==> src/rtl/uart_transceiver.sv <==
// Full-duplex 8N1 UART: independent byte transmitter and receiver sharing one clock and baud setting.
// TX launches on a rising edge of uart_en; RX samples each bit once at its midpoint.
//
// state        | meaning
// TX_IDLE      | line high, waiting for a uart_en rising edge
// TX_SEND      | shifting out start, 8 data bits (LSB first) and stop
// RX_IDLE      | waiting for a falling edge on the synchronized line
// RX_RECV      | sampling start, data and stop bits at mid-bit
// RX_WAIT_HIGH | stop bit was low; waiting for the line to return high
module uart_transceiver #(
   parameter int CLK_FREQ = 100_000_000,
   parameter int UART_BPS = 115200
) (
   input  logic       sys_clk,
   input  logic       sys_rst,
   input  logic       uart_en,
   input  logic [7:0] uart_din,
   output logic       uart_tx_busy,
   output logic       uart_txd,
   input  logic       uart_rxd,
   output logic       uart_done,
   output logic [7:0] uart_data,
   output logic       uart_rx_busy,
   output logic       frame_err
);
   localparam int BPS_CNT = CLK_FREQ / UART_BPS;
   localparam int CW = $clog2(BPS_CNT);
   localparam logic [CW-1:0] CNT_MAX = CW'(BPS_CNT - 1);
   localparam logic [CW-1:0] CNT_MID = CW'(BPS_CNT / 2);

   typedef enum logic {TX_IDLE, TX_SEND} tx_state_t;
   typedef enum logic [1:0] {RX_IDLE, RX_RECV, RX_WAIT_HIGH} rx_state_t;

   tx_state_t     tx_state_q, tx_state_d;
   logic          en_d0_q, en_d1_q;
   logic [9:0]    tx_frame_q, tx_frame_d;
   logic [CW-1:0] tx_cnt_q, tx_cnt_d;
   logic [3:0]    tx_bit_q, tx_bit_d;
   logic          tx_start;

   rx_state_t     rx_state_q, rx_state_d;
   logic          rxd_s1_q, rxd_s2_q, rxd_s3_q;
   logic [CW-1:0] rx_cnt_q, rx_cnt_d;
   logic [3:0]    rx_bit_q, rx_bit_d;
   logic [7:0]    rx_shift_q, rx_shift_d;
   logic [7:0]    rx_data_q, rx_data_d;
   logic          rx_done_q, rx_done_d;
   logic          rx_err_q, rx_err_d;

   assign tx_start = en_d0_q & ~en_d1_q & (tx_state_q == TX_IDLE);

   // The frame register shifts in ones, so it is all-ones (line idle) once the stop bit ends.
   always_comb begin
      tx_state_d = tx_state_q;
      tx_frame_d = tx_frame_q;
      tx_cnt_d   = tx_cnt_q;
      tx_bit_d   = tx_bit_q;
      unique case (tx_state_q)
         TX_IDLE: begin
            if (tx_start) begin
               tx_state_d = TX_SEND;
               tx_frame_d = {1'b1, uart_din, 1'b0};
               tx_cnt_d   = CNT_MAX;
               tx_bit_d   = '0;
            end
         end
         TX_SEND: begin
            if (tx_cnt_q == '0) begin
               tx_cnt_d   = CNT_MAX;
               tx_frame_d = {1'b1, tx_frame_q[9:1]};
               if (tx_bit_q == 4'd9) tx_state_d = TX_IDLE;
               else                  tx_bit_d   = tx_bit_q + 4'd1;
            end else begin
               tx_cnt_d = tx_cnt_q - CW'(1);
            end
         end
         default: tx_state_d = TX_IDLE;
      endcase
   end

   always_comb begin
      rx_state_d = rx_state_q;
      rx_cnt_d   = rx_cnt_q;
      rx_bit_d   = rx_bit_q;
      rx_shift_d = rx_shift_q;
      rx_data_d  = rx_data_q;
      rx_done_d  = 1'b0;
      rx_err_d   = 1'b0;
      unique case (rx_state_q)
         RX_IDLE: begin
            if (rxd_s3_q & ~rxd_s2_q) begin
               rx_state_d = RX_RECV;
               rx_cnt_d   = '0;
               rx_bit_d   = '0;
            end
         end
         RX_RECV: begin
            if (rx_cnt_q == CNT_MAX) begin
               rx_cnt_d = '0;
               rx_bit_d = rx_bit_q + 4'd1;
            end else begin
               rx_cnt_d = rx_cnt_q + CW'(1);
            end
            // Leaving at mid-stop leaves half a bit to re-arm for a back-to-back start edge.
            if (rx_cnt_q == CNT_MID) begin
               if (rx_bit_q == 4'd0) begin
                  if (rxd_s2_q) rx_state_d = RX_IDLE;
               end else if (rx_bit_q == 4'd9) begin
                  if (rxd_s2_q) begin
                     rx_data_d  = rx_shift_q;
                     rx_done_d  = 1'b1;
                     rx_state_d = RX_IDLE;
                  end else begin
                     rx_err_d   = 1'b1;
                     rx_state_d = RX_WAIT_HIGH;
                  end
               end else begin
                  rx_shift_d = {rxd_s2_q, rx_shift_q[7:1]};
               end
            end
         end
         RX_WAIT_HIGH: begin
            if (rxd_s2_q) rx_state_d = RX_IDLE;
         end
         default: rx_state_d = RX_IDLE;
      endcase
   end

   always_ff @(posedge sys_clk) begin
      if (sys_rst) begin
         en_d0_q    <= 1'b0;
         en_d1_q    <= 1'b0;
         tx_state_q <= TX_IDLE;
         tx_frame_q <= '1;
         tx_cnt_q   <= '0;
         tx_bit_q   <= '0;
         rxd_s1_q   <= 1'b1;
         rxd_s2_q   <= 1'b1;
         rxd_s3_q   <= 1'b1;
         rx_state_q <= RX_IDLE;
         rx_cnt_q   <= '0;
         rx_bit_q   <= '0;
         rx_shift_q <= '0;
         rx_data_q  <= '0;
         rx_done_q  <= 1'b0;
         rx_err_q   <= 1'b0;
      end else begin
         en_d0_q    <= uart_en;
         en_d1_q    <= en_d0_q;
         tx_state_q <= tx_state_d;
         tx_frame_q <= tx_frame_d;
         tx_cnt_q   <= tx_cnt_d;
         tx_bit_q   <= tx_bit_d;
         rxd_s1_q   <= uart_rxd;
         rxd_s2_q   <= rxd_s1_q;
         rxd_s3_q   <= rxd_s2_q;
         rx_state_q <= rx_state_d;
         rx_cnt_q   <= rx_cnt_d;
         rx_bit_q   <= rx_bit_d;
         rx_shift_q <= rx_shift_d;
         rx_data_q  <= rx_data_d;
         rx_done_q  <= rx_done_d;
         rx_err_q   <= rx_err_d;
      end
   end

   assign uart_txd     = tx_frame_q[0];
   assign uart_tx_busy = (tx_state_q == TX_SEND);
   assign uart_rx_busy = (rx_state_q == RX_RECV);
   assign uart_done    = rx_done_q;
   assign uart_data    = rx_data_q;
   assign frame_err    = rx_err_q;
endmodule

==> config.mk <==
export PLATFORM = ihp-sg13g2
export DESIGN_NAME = uart_transceiver
export DESIGN_NICKNAME = d
export VERILOG_FILES = /design/src/rtl/uart_transceiver.sv
export SDC_FILE = /design/constraint.sdc
export NUM_CORES = 1
export LEC_CHECK = 0
export BUFFER_PORTS_ARGS = -buffer_cell sg13g2_buf_2
export CAP_MARGIN = 20
export CELL_PAD_IN_SITES_DETAIL_PLACEMENT = 1
export CELL_PAD_IN_SITES_GLOBAL_PLACEMENT = 1
export CORE_ASPECT_RATIO = 0.8
export CORE_MARGIN = 25
export CORE_UTILIZATION = 45
export DETAILED_ROUTE_END_ITERATION = 7
export GPL_TIMING_DRIVEN = 0
export HOLD_SLACK_MARGIN = 0.15
export PLACE_DENSITY = 0.87
export SYNTH_ARGS = -nofsm -noshare
export SYNTH_HDL_FRONTEND = slang
export SYNTH_SLANG_ARGS = --single-unit
==> constraint.sdc <==
create_clock -name sys_clk -period 3.45 [get_ports sys_clk]
set_input_delay 0.69 -clock sys_clk [delete_from_list [all_inputs] [get_ports sys_clk]]
set_output_delay 0.69 -clock sys_clk [all_outputs]
set_load 0.02 [all_outputs]
==> impl_metrics.json, run 1 <==
{
  "syn_area_per_cell_um2": 17.8,
  "antenna_found_initial": 0,
  "finalHoldViolCount": 0,
  "numPortBuffers": 23,
  "arrival_ns": 1.03,
  "cts_tree": "done",
  "io_pins": 25,
  "drc": 0,
  "finalCritPeriodShare_pct": 49.8,
  "clk_latency_ns": 0.34,
  "die_w_um": 177,
  "root_buffer": "buf_4",
  "ctsResizeCount": 0,
  "drt-initial-drc-count": 172,
  "dieArea_um2": 27000,
  "skew_ns": 0.00327,
  "violations": "fanout limit",
  "synth_area_leaders": "dfrbpq_1, mux2_1, a21oi_1",
  "vias_per_cell": 5.71,
  "required_ns": 2.76,
  "holdCritPathClass": "reg2reg",
  "cts_setup_buffers": 0,
  "period_needed_ns": 1.72,
  "synthFlopType": "dfrbpq_1",
  "powerDensity_nw_per_um2": 252,
  "relSlewSlack_pct": 85.5,
  "dpl_cell_area_um2": 6600,
  "fin_area_um2": 7000,
  "cp_slowest_cell": "dfrbpq_1",
  "die_h_um": 152,
  "yosysTopAreaCellShare_pct": 52.8,
  "max_cap_viol_count": 0,
  "synthesis.area_um2": 5850,
  "synth_seq_cells": 63,
  "p_leak_uw": 0.331,
  "clockBufferDepth": 2,
  "clkTransAtPathRegs_ns": 0.03,
  "grt_use_total_pct": 5.98,
  "synthCells": 329,
  "tightest_slew_ns": 0.364,
  "setup_viol": 0,
  "drv_fanout": 1,
  "yosysTopAreaCell": "dfrbpq_1",
  "routed_wl_mm": 11.0,
  "rows": 26,
  "fin_tns_setup_ns": 0,
  "dpl.hpwl_mm": 8.47,
  "layout-drive-gt1-share_pct": 13.7,
  "grt_max_degree": 17,
  "power_uw": 1760,
  "first_pass_iters": 6,
  "final_cell_mix": "dfrbpq_1, tiehi, nor2_1, a21oi_1, buf_2",
  "wl_per_cell_um": 24.8,
  "h-tree-depth": 4,
  "path_class": "reg2out",
  "grt_pass1_wl_mm": 18.3,
  "num_vias": 2540,
  "ir_drop_uv": 2360,
  "clock-sinks": 63,
  "start_util_pct": 46.9,
  "hold_slack_ns": 0.279,
  "tap_cells": 0,
  "cp-start-kind": "flop",
  "postCtsHoldBufs": 0,
  "final_antenna_net_count": 0,
  "end_kind": "output port",
  "antenna_cells": 0,
  "fin_nets": 458,
  "numCtsBuffers": 17,
  "yosys_warnings": 1,
  "cp_max_fo": 7,
  "ys_seq_area_share_pct": 52.8,
  "synth_cell_types": 34,
  "area_growth_pct": 19.7,
  "grt_pass1_vias": 2791,
  "grt_setup_unrepaired": "false",
  "gp_congestion": 0.485,
  "status": "complete, but fails checks",
  "slew_violations": 0,
  "path_cells": "nand2b_1, inv_1, buf_2",
  "overflow": 0,
  "clock.fmax_mhz": 582,
  "max_stage_delay_ns": 0.25,
  "core_region_area_um2": 12500
}
[sequential cells by signal, summed over array words and instances (netlist names)]
register / count
en_d0_q: 1
tx_bit_q: 4
rxd_s3_q: 1
rx_state_q: 2
frame_err: 1
rx_bit_q: 4
rxd_s2_q: 1
tx_cnt_q: 10
rxd_s1_q: 1
uart_data: 8
rx_shift_q: 8
uart_tx_busy: 1
en_d1_q: 1
rx_cnt_q: 10
tx_frame_q: 9
uart_done: 1
[worst max-delay path: cells and delay by family, from the launching register on]
kind / cells / cell delay [ns]
AND/OR/NAND/NOR: 1 / 0.23
flip-flops: 1 / 0.25
buffers and inverters: 2 / 0.21
[cell type report]
| class | count | area, um^2 |
|---|---|---|
| repair buffers | 36 | 303 |
| clock buffers | 17 | 392 |
| tie cells | 63 | 457 |
| multi-input cells | 239 | 2510 |
| flip-flops and latches | 63 | 3090 |
| fillers | 825 | 5460 |
| plain buffers | 13 | 167 |
| clock inverters | 1 | 5.44 |
| inverters | 13 | 70.8 |
[path summary, 6_finish.rpt]
check                           cells after the start  slack, ns          start             to
worst min register to register                      1       0.28        en_d0_q        en_d1_q
worst max register to register                      7       1.74    tx_cnt_q[0]  tx_frame_q[5]
worst max-delay path                                3       1.73  rx_state_q[0]   uart_rx_busy
worst min-delay path                                1       0.28        en_d0_q        en_d1_q
[where the power goes]
part           switching [uW]  total [uW]  internal, uW
Combinational             102         170          67.3
Clock                     209         559           350
Sequential               17.8        1030          1020
Total                     329        1760          1430
[synthesized netlist by cell type (all sizes together), types with 4 or more instances]
library cell / instances
nor2b: 22
nand2b: 11
nor2: 31
or2: 8
nand4: 12
xor2: 6
nand3: 7
nand2: 19
nor3: 17
mux2: 24
dfrbpq: 63
o21ai: 19
inv: 13
nor4: 4
a221oi: 4
and2: 7
or3: 4
buf: 13
a21oi: 33
[cell families (layout without fill, tap and decap cells)]
group | Yosys count | count (layout) | share of synthesized area, %
xor+xnor | 7 | 7 | 1.74
buf+inv | 26 | 80 | 4.07
mux | 24 | 24 | 7.51
flops | 63 | 63 | 52.8
other cells | 1 | 63 | 0.124
compound gates | 57 | 57 | 9.75
simple gates | 151 | 151 | 24.0
[stage by stage]
step | util [%] | std cells | setup WS (ns)
after detailed placement | 53.0 | 427 | 1.53
after floorplan | - | 391 | 2.15
after global routing | 56.2 | 445 | 1.56
after CTS | 56.2 | 445 | 1.71
final | 56.2 | 445 | 1.73
after global placement | 52.2 | 414 | 1.94
[routing by layer]
| metal | global-route usage, % | vias up | routed length, um |
|---|---|---|---|
| Metal4 | 0 | 0 | 152 |
| Metal3 | 9.27 | 28 | 4810 |
| Metal1 | - | 1363 | - |
| Metal2 | 15.2 | 1149 | 6080 |
| Metal5 | 0 | - | 0 |
Note: power is estimated with default switching activity, not from simulation.
==> inputs of run 2 (changes only) <==
--- a/config.mk
+++ b/config.mk
@@ -5,17 +5,18 @@
 export SDC_FILE = /design/constraint.sdc
 export NUM_CORES = 1
 export LEC_CHECK = 0
+export ABC_AREA = 1
 export BUFFER_PORTS_ARGS = -buffer_cell sg13g2_buf_2
 export CAP_MARGIN = 20
 export CELL_PAD_IN_SITES_DETAIL_PLACEMENT = 1
 export CELL_PAD_IN_SITES_GLOBAL_PLACEMENT = 1
 export CORE_ASPECT_RATIO = 0.8
 export CORE_MARGIN = 25
-export CORE_UTILIZATION = 45
+export CORE_UTILIZATION = 43
 export DETAILED_ROUTE_END_ITERATION = 7
 export GPL_TIMING_DRIVEN = 0
 export HOLD_SLACK_MARGIN = 0.15
-export PLACE_DENSITY = 0.87
+export PLACE_DENSITY = 0.89
 export SYNTH_ARGS = -nofsm -noshare
 export SYNTH_HDL_FRONTEND = slang
 export SYNTH_SLANG_ARGS = --single-unit
==> constraint.sdc (replaced) <==
create_clock -name sys_clk -period 1.4 [get_ports sys_clk]
set_input_delay 0.28 -clock sys_clk [delete_from_list [all_inputs] [get_ports sys_clk]]
set_output_delay 0.28 -clock sys_clk [all_outputs]
set_load 0.02 [all_outputs]
==> run 2 against run 1 <==
  * The run still ends with fanout limit unresolved
  * Via count up 4.3%
  * Global-route usage down 0.16 points
  * Routed wire length about the same
  * Sequential share of layout area up 0.35 points
  * Critical endpoint is now tx_bit_q[0]
  * Largest cell class unchanged
  * Largest power group unchanged
  * Highest routed layer unchanged
==> impl_metrics.json, run 2 <==
{
  "area_growth_pct": 25.2,
  "finalCritPeriodShare_pct": 94.4,
  "end_kind": "flop",
  "root_buffer": "buf_4",
  "p_leak_uw": 0.323,
  "clockBufferDepth": 2,
  "core_region_area_um2": 12400,
  "first_pass_iters": 4,
  "holdCritPathClass": "in2reg",
  "crit_start": "tx_cnt_q[0]",
  "final_common_cell": "tiehi",
  "final_antenna_net_count": 0,
  "ir_drop_uv": 5450,
  "synth_comb_area_leader": "simple AND/OR/NAND/NOR gates",
  "grt_pass1_wl_mm": 17.9,
  "power_uw": 4370,
  "setup_viol": 0,
  "gp_congestion": 0.469,
  "dieArea_um2": 26800,
  "clock-sinks": 63,
  "numCtsBuffers": 17,
  "antenna_found_initial": 0,
  "max_stage_delay_ns": 0.20,
  "cts_tree": "done",
  "yosysTopAreaCell": "dfrbpq_1",
  "die_w_um": 177,
  "clock.fmax_mhz": 756,
  "die_h_um": 152,
  "fin_nets": 495,
  "finalHoldViolCount": 0,
  "layout-drive-gt1-share_pct": 16.2,
  "postLayoutSetupSlackWorst_ns": 0.0779,
  "synthesis.area_um2": 5550,
  "hold_start": "uart_din[7]",
  "violations": "fanout limit",
  "final_cell_mix": "tiehi, dfrbpq_1, inv_1, nand2_1, a21oi_1",
  "synth_compound_area_share_pct": 11.4,
  "io_pins": 25,
  "fin_tns_setup_ns": 0,
  "cp_slowest_cell": "dfrbpq_1",
  "clk_latency_ns": 0.34,
  "cp-start-kind": "flop",
  "placed_cells": 446,
  "ys_seq_area_share_pct": 55.6,
  "grt_max_degree": 17,
  "max_cap_viol_count": 0,
  "reg2reg_from": "tx_cnt_q[0]",
  "path_class": "reg2reg",
  "rrSetupSlack_ns": 0.08,
  "required_ns": 1.62,
  "clkTransAtPathRegs_ns": 0.03,
  "synth_common_cells": "dfrbpq_1, inv_1, nand2_1",
  "path_cells": "nor2_2, nand4_1, nor3_2, nand4_1, nand2_2, buf_2, nand2_2, buf_1, nor2b_1, nor2_1",
  "yosysTopAreaCellShare_pct": 55.6,
  "yosysMostFrequentCell": "dfrbpq_1",
  "cp_max_fo": 5,
  "num_vias": 2650,
  "synth_cell_types": 26,
  "grt_setup_unrepaired": "false",
  "dpl.hpwl_mm": 8.05,
  "yosys_warnings": 1,
  "synth_area_leaders": "dfrbpq_1, a21oi_1, nand2_1",
  "dpl_cell_area_um2": 6290,
  "final_cells": 482,
  "slew_violations": 0,
  "syn_area_per_cell_um2": 15.9,
  "synthSimpleGateAreaFrac_pct": 22.5,
  "synth_seq_cells": 63,
  "synthMuxAreaShare_pct": 2.29,
  "drt-initial-drc-count": 133,
  "synth_xor_area_share_pct": 1.31,
  "overflow": 0,
  "period_needed_ns": 1.32,
  "tap_cells": 0,
  "synthCells": 349,
  "antenna_cells": 0,
  "start_util_pct": 44.7,
  "status": "complete, but fails checks",
  "drc": 0,
  "h-tree-depth": 4,
  "grt_pass1_vias": 2832,
  "tightest_slew_ns": 0.254,
  "grt_use_total_pct": 5.82,
  "rows": 26,
  "routed_wl_mm": 11.0,
  "fin_area_um2": 6950,
  "numPortBuffers": 23,
  "skew_ns": 0.00972,
  "arrival_ns": 1.54,
  "drv_fanout": 1,
  "top_regs": "rx_cnt_q x10, tx_cnt_q x10, tx_frame_q x9",
  "relSlewSlack_pct": 89.9,
  "wl_per_cell_um": 22.9,
  "powerDensity_nw_per_um2": 629,
  "vias_per_cell": 5.50,
  "preCtsSetupSlack_ns": -0.232,
  "synthFlopType": "dfrbpq_1"
}
run 2: critical path, delay by kind of cell (launching register included):
family,cells,cell delay [ns]
flip-flops,1,0.20
AND/OR/NAND/NOR,8,0.79
buffers and inverters,2,0.20
run 2: report_power, final:
part           switching, uW  internal (uW)
registers               42.7           2530
clock network            489            862
logic                    271            172
run 2: path summary, 6_finish.rpt:
kind / end / depth (start not counted)
max: tx_bit_q[0] / 10
min: tx_frame_q[8] / 4
max reg2reg: tx_bit_q[0] / 10
min reg2reg: rxd_s2_q / 1
run 2: what timing repair did:
action | 4_1_cts | 5_1_grt
setup endpoints to repair | 27 | 35
pin swaps | 2 | 5
hold buffers | 3 | 0
hold endpoints to repair | 4 | 0
gates resized for setup | 6 | 21
setup buffers | 6 | 9
run 2: metal layers:
metal   track usage (%)  routed length (um)  up-vias
Metal3             9.01                4670       33
Metal5                0                   0        -
Metal4           0.0653                 161        0
Metal1                -                   -     1415
Metal2             14.8                6210     1202
run 2: through the flow:
step	hold slack, ns	utilization, %
after global routing	0.238	56.0
after global placement	0.256	50.0
final	0.244	56.0
after CTS	0.240	54.9
after detailed placement	0.258	50.7
after floorplan	0.251	-
run 2: area by class of cell:
class                   instances  area, um^2
clock buffers                  17         392
clock inverters                 1        5.44
multi-input cells             228        2140
flip-flops and latches         63        3090
inverters                      44         247
tie cells                      63         457
repair buffers                 53         477
fillers                       866        5460
plain buffers                  13         136
run 2: logic make-up (layout without fill, tap and decap cells):
logic type	Yosys count	count (layout)
AND/OR/NAND/NOR	147	147
AO/OA/AOI/OAI	69	69
flip-flops	63	63
buffers and inverters	57	128
multiplexers	7	7
XOR/XNOR	5	5
other	1	63
==> inputs of run 3 (changes only) <==
--- a/config.mk
+++ b/config.mk
@@ -13,6 +13,7 @@
 export CORE_ASPECT_RATIO = 0.8
 export CORE_MARGIN = 25
 export CORE_UTILIZATION = 43
+export CTS_BUF_LIST = sg13g2_buf_16
 export DETAILED_ROUTE_END_ITERATION = 7
 export GPL_TIMING_DRIVEN = 0
 export HOLD_SLACK_MARGIN = 0.15
==> run 3 against run 2 <==
  * The run ends with fanout limit, setup timing unresolved
  * Cell count did not move
  * Worst setup slack worse by 0.084 ns
  * Clock power rose by 78%
  * Register-to-register slack worse by 0.08 ns
  * Global-route usage increased by 0.098 points
  * Critical path type unchanged
  * Largest power group unchanged
  * Highest routed layer is now Metal5
==> impl_metrics.json, run 3 (synthesis gave the netlist of run 2 again) <==
{
  "max_stage_delay_ns": 0.20,
  "holdCritPathClass": "in2reg",
  "cts_tree": "done",
  "placed_cells": 446,
  "path_cells": "nor2_2, nand4_1, nor3_2, nand4_1, nand2_2, buf_2, nand2_2, nand2_1, nand2_1, nor2_1",
  "top_regs": "rx_cnt_q x10, tx_cnt_q x10, tx_frame_q x9",
  "wl_per_cell_um": 26.4,
  "end_kind": "flop",
  "fillers": 839,
  "skew_ns": 0.0142,
  "first_pass_iters": 4,
  "start_util_pct": 44.7,
  "die_h_um": 152,
  "clockBufferDepth": 2,
  "drt-initial-drc-count": 209,
  "fin_nets": 495,
  "finalHoldViolCount": 0,
  "critPathTopFamily": "simple AND/OR/NAND/NOR gates",
  "required_ns": 1.48,
  "finalCritPeriodShare_pct": 100,
  "relSlewSlack_pct": 89.3,
  "violations": "fanout limit, setup timing",
  "final_cell_mix": "dfrbpq_1, tiehi, inv_1, nand2_1, a21oi_1",
  "num_vias": 2792,
  "path_buf_inv": 1,
  "layout-drive-gt1-share_pct": 15.8,
  "slew_violations": 0,
  "numCtsBuffers": 17,
  "cp_max_fo": 5,
  "tap_cells": 0,
  "p_leak_uw": 0.309,
  "clock.fmax_mhz": 711,
  "area_growth_pct": 31.5,
  "drc": 0,
  "max_cap_viol_count": 0,
  "powerDensity_nw_per_um2": 746,
  "overflow": 0,
  "status": "complete, but fails checks",
  "dieArea_um2": 26800,
  "hold_slack_ns": 0.214,
  "final_antenna_net_count": 0,
  "h-tree-depth": 4,
  "fin_area_um2": 7290,
  "dpl.hpwl_mm": 8.05,
  "rows": 26,
  "grt_max_degree": 17,
  "core_region_area_um2": 12400,
  "dpl_cell_area_um2": 6290,
  "grt_pass1_vias": 2807,
  "drv_fanout": 1,
  "grt_use_total_pct": 5.91,
  "die_w_um": 177,
  "setup_viol": 1,
  "clock-sinks": 63,
  "gp_congestion": 0.469,
  "antenna_found_initial": 0,
  "preCtsSetupSlack_ns": -0.232,
  "numPortBuffers": 23,
  "postLayoutSetupSlackWorst_ns": -0.00581,
  "path_class": "reg2reg",
  "antenna_cells": 0,
  "root_buffer": "buf_16",
  "final_cells": 482,
  "power_uw": 5440,
  "cp-start-kind": "flop",
  "grt_setup_unrepaired": "true",
  "io_pins": 25,
  "cp_slowest_cell": "dfrbpq_1",
  "tightest_slew_ns": 0.269,
  "clk_latency_ns": 0.22,
  "period_needed_ns": 1.41,
  "vias_per_cell": 5.79,
  "ir_drop_uv": 15300,
  "routed_wl_mm": 12.7,
  "clkTransAtPathRegs_ns": 0.02,
  "arrival_ns": 1.49,
  "grt_pass1_wl_mm": 18.1
}
run 3: cell types whose count changed in the layout (fill, tap and decap cells not counted), sizes merged:
cell | before | now
buf | 80 | 83
dlygate4sd3 | 3 | 0
run 3: worst paths after layout:
path,from,end,slack [ns],depth (start not counted)
worst max register to register,tx_cnt_q[0],tx_bit_q[0],-0.006,10
worst min register to register,rxd_s1_q,rxd_s2_q,0.26,1
worst max-delay path,tx_cnt_q[0],tx_bit_q[0],-0.006,10
worst min-delay path,sys_rst,tx_cnt_q[3],0.21,2
run 3: layout make-up:
class | count | area, um^2 | share of cell area [%]
buffer | 13 | 134 | 1.84
clock buffer | 17 | 771 | 10.6
clock inverter | 1 | 5.44 | 0.0746
inverter | 44 | 247 | 3.38
multi-input combinational | 228 | 2140 | 29.4
sequential | 63 | 3090 | 42.3
tie | 63 | 457 | 6.27
timing repair buffer | 53 | 452 | 6.19
run 3: report_power, final:
group,switching (uW),internal (uW),total (uW)
registers,43.7,2540,2580
clock network,648,1750,2400
logic,292,169,460
run 3: layer usage:
metal / global-route usage, % / wire length (um) / up-vias
Metal4: 0 / 448 / 2
Metal2: 15.3 / 7240 / 1293
Metal3: 8.98 / 5020 / 84
Metal5: 0 / 10 / -
Metal1: - / - / 1413
run 3: stage by stage:
| stage | TNS, ns | util [%] |
|---|---|---|
| after floorplan | 0 | - |
| after global placement | -0.137 | 50.0 |
| after detailed placement | -3.63 | 50.7 |
| after CTS | 0 | 57.5 |
| after global routing | -0.782 | 58.8 |
| final | -0.00581 | 58.8 |
run 3: timing repair:
action / CTS / global route
gates resized for setup: 9 / 15
pin swaps: 2 / 4
hold buffers: 0 / 0
setup buffers: 4 / 14
endpoints found under the setup margin: 29 / 32
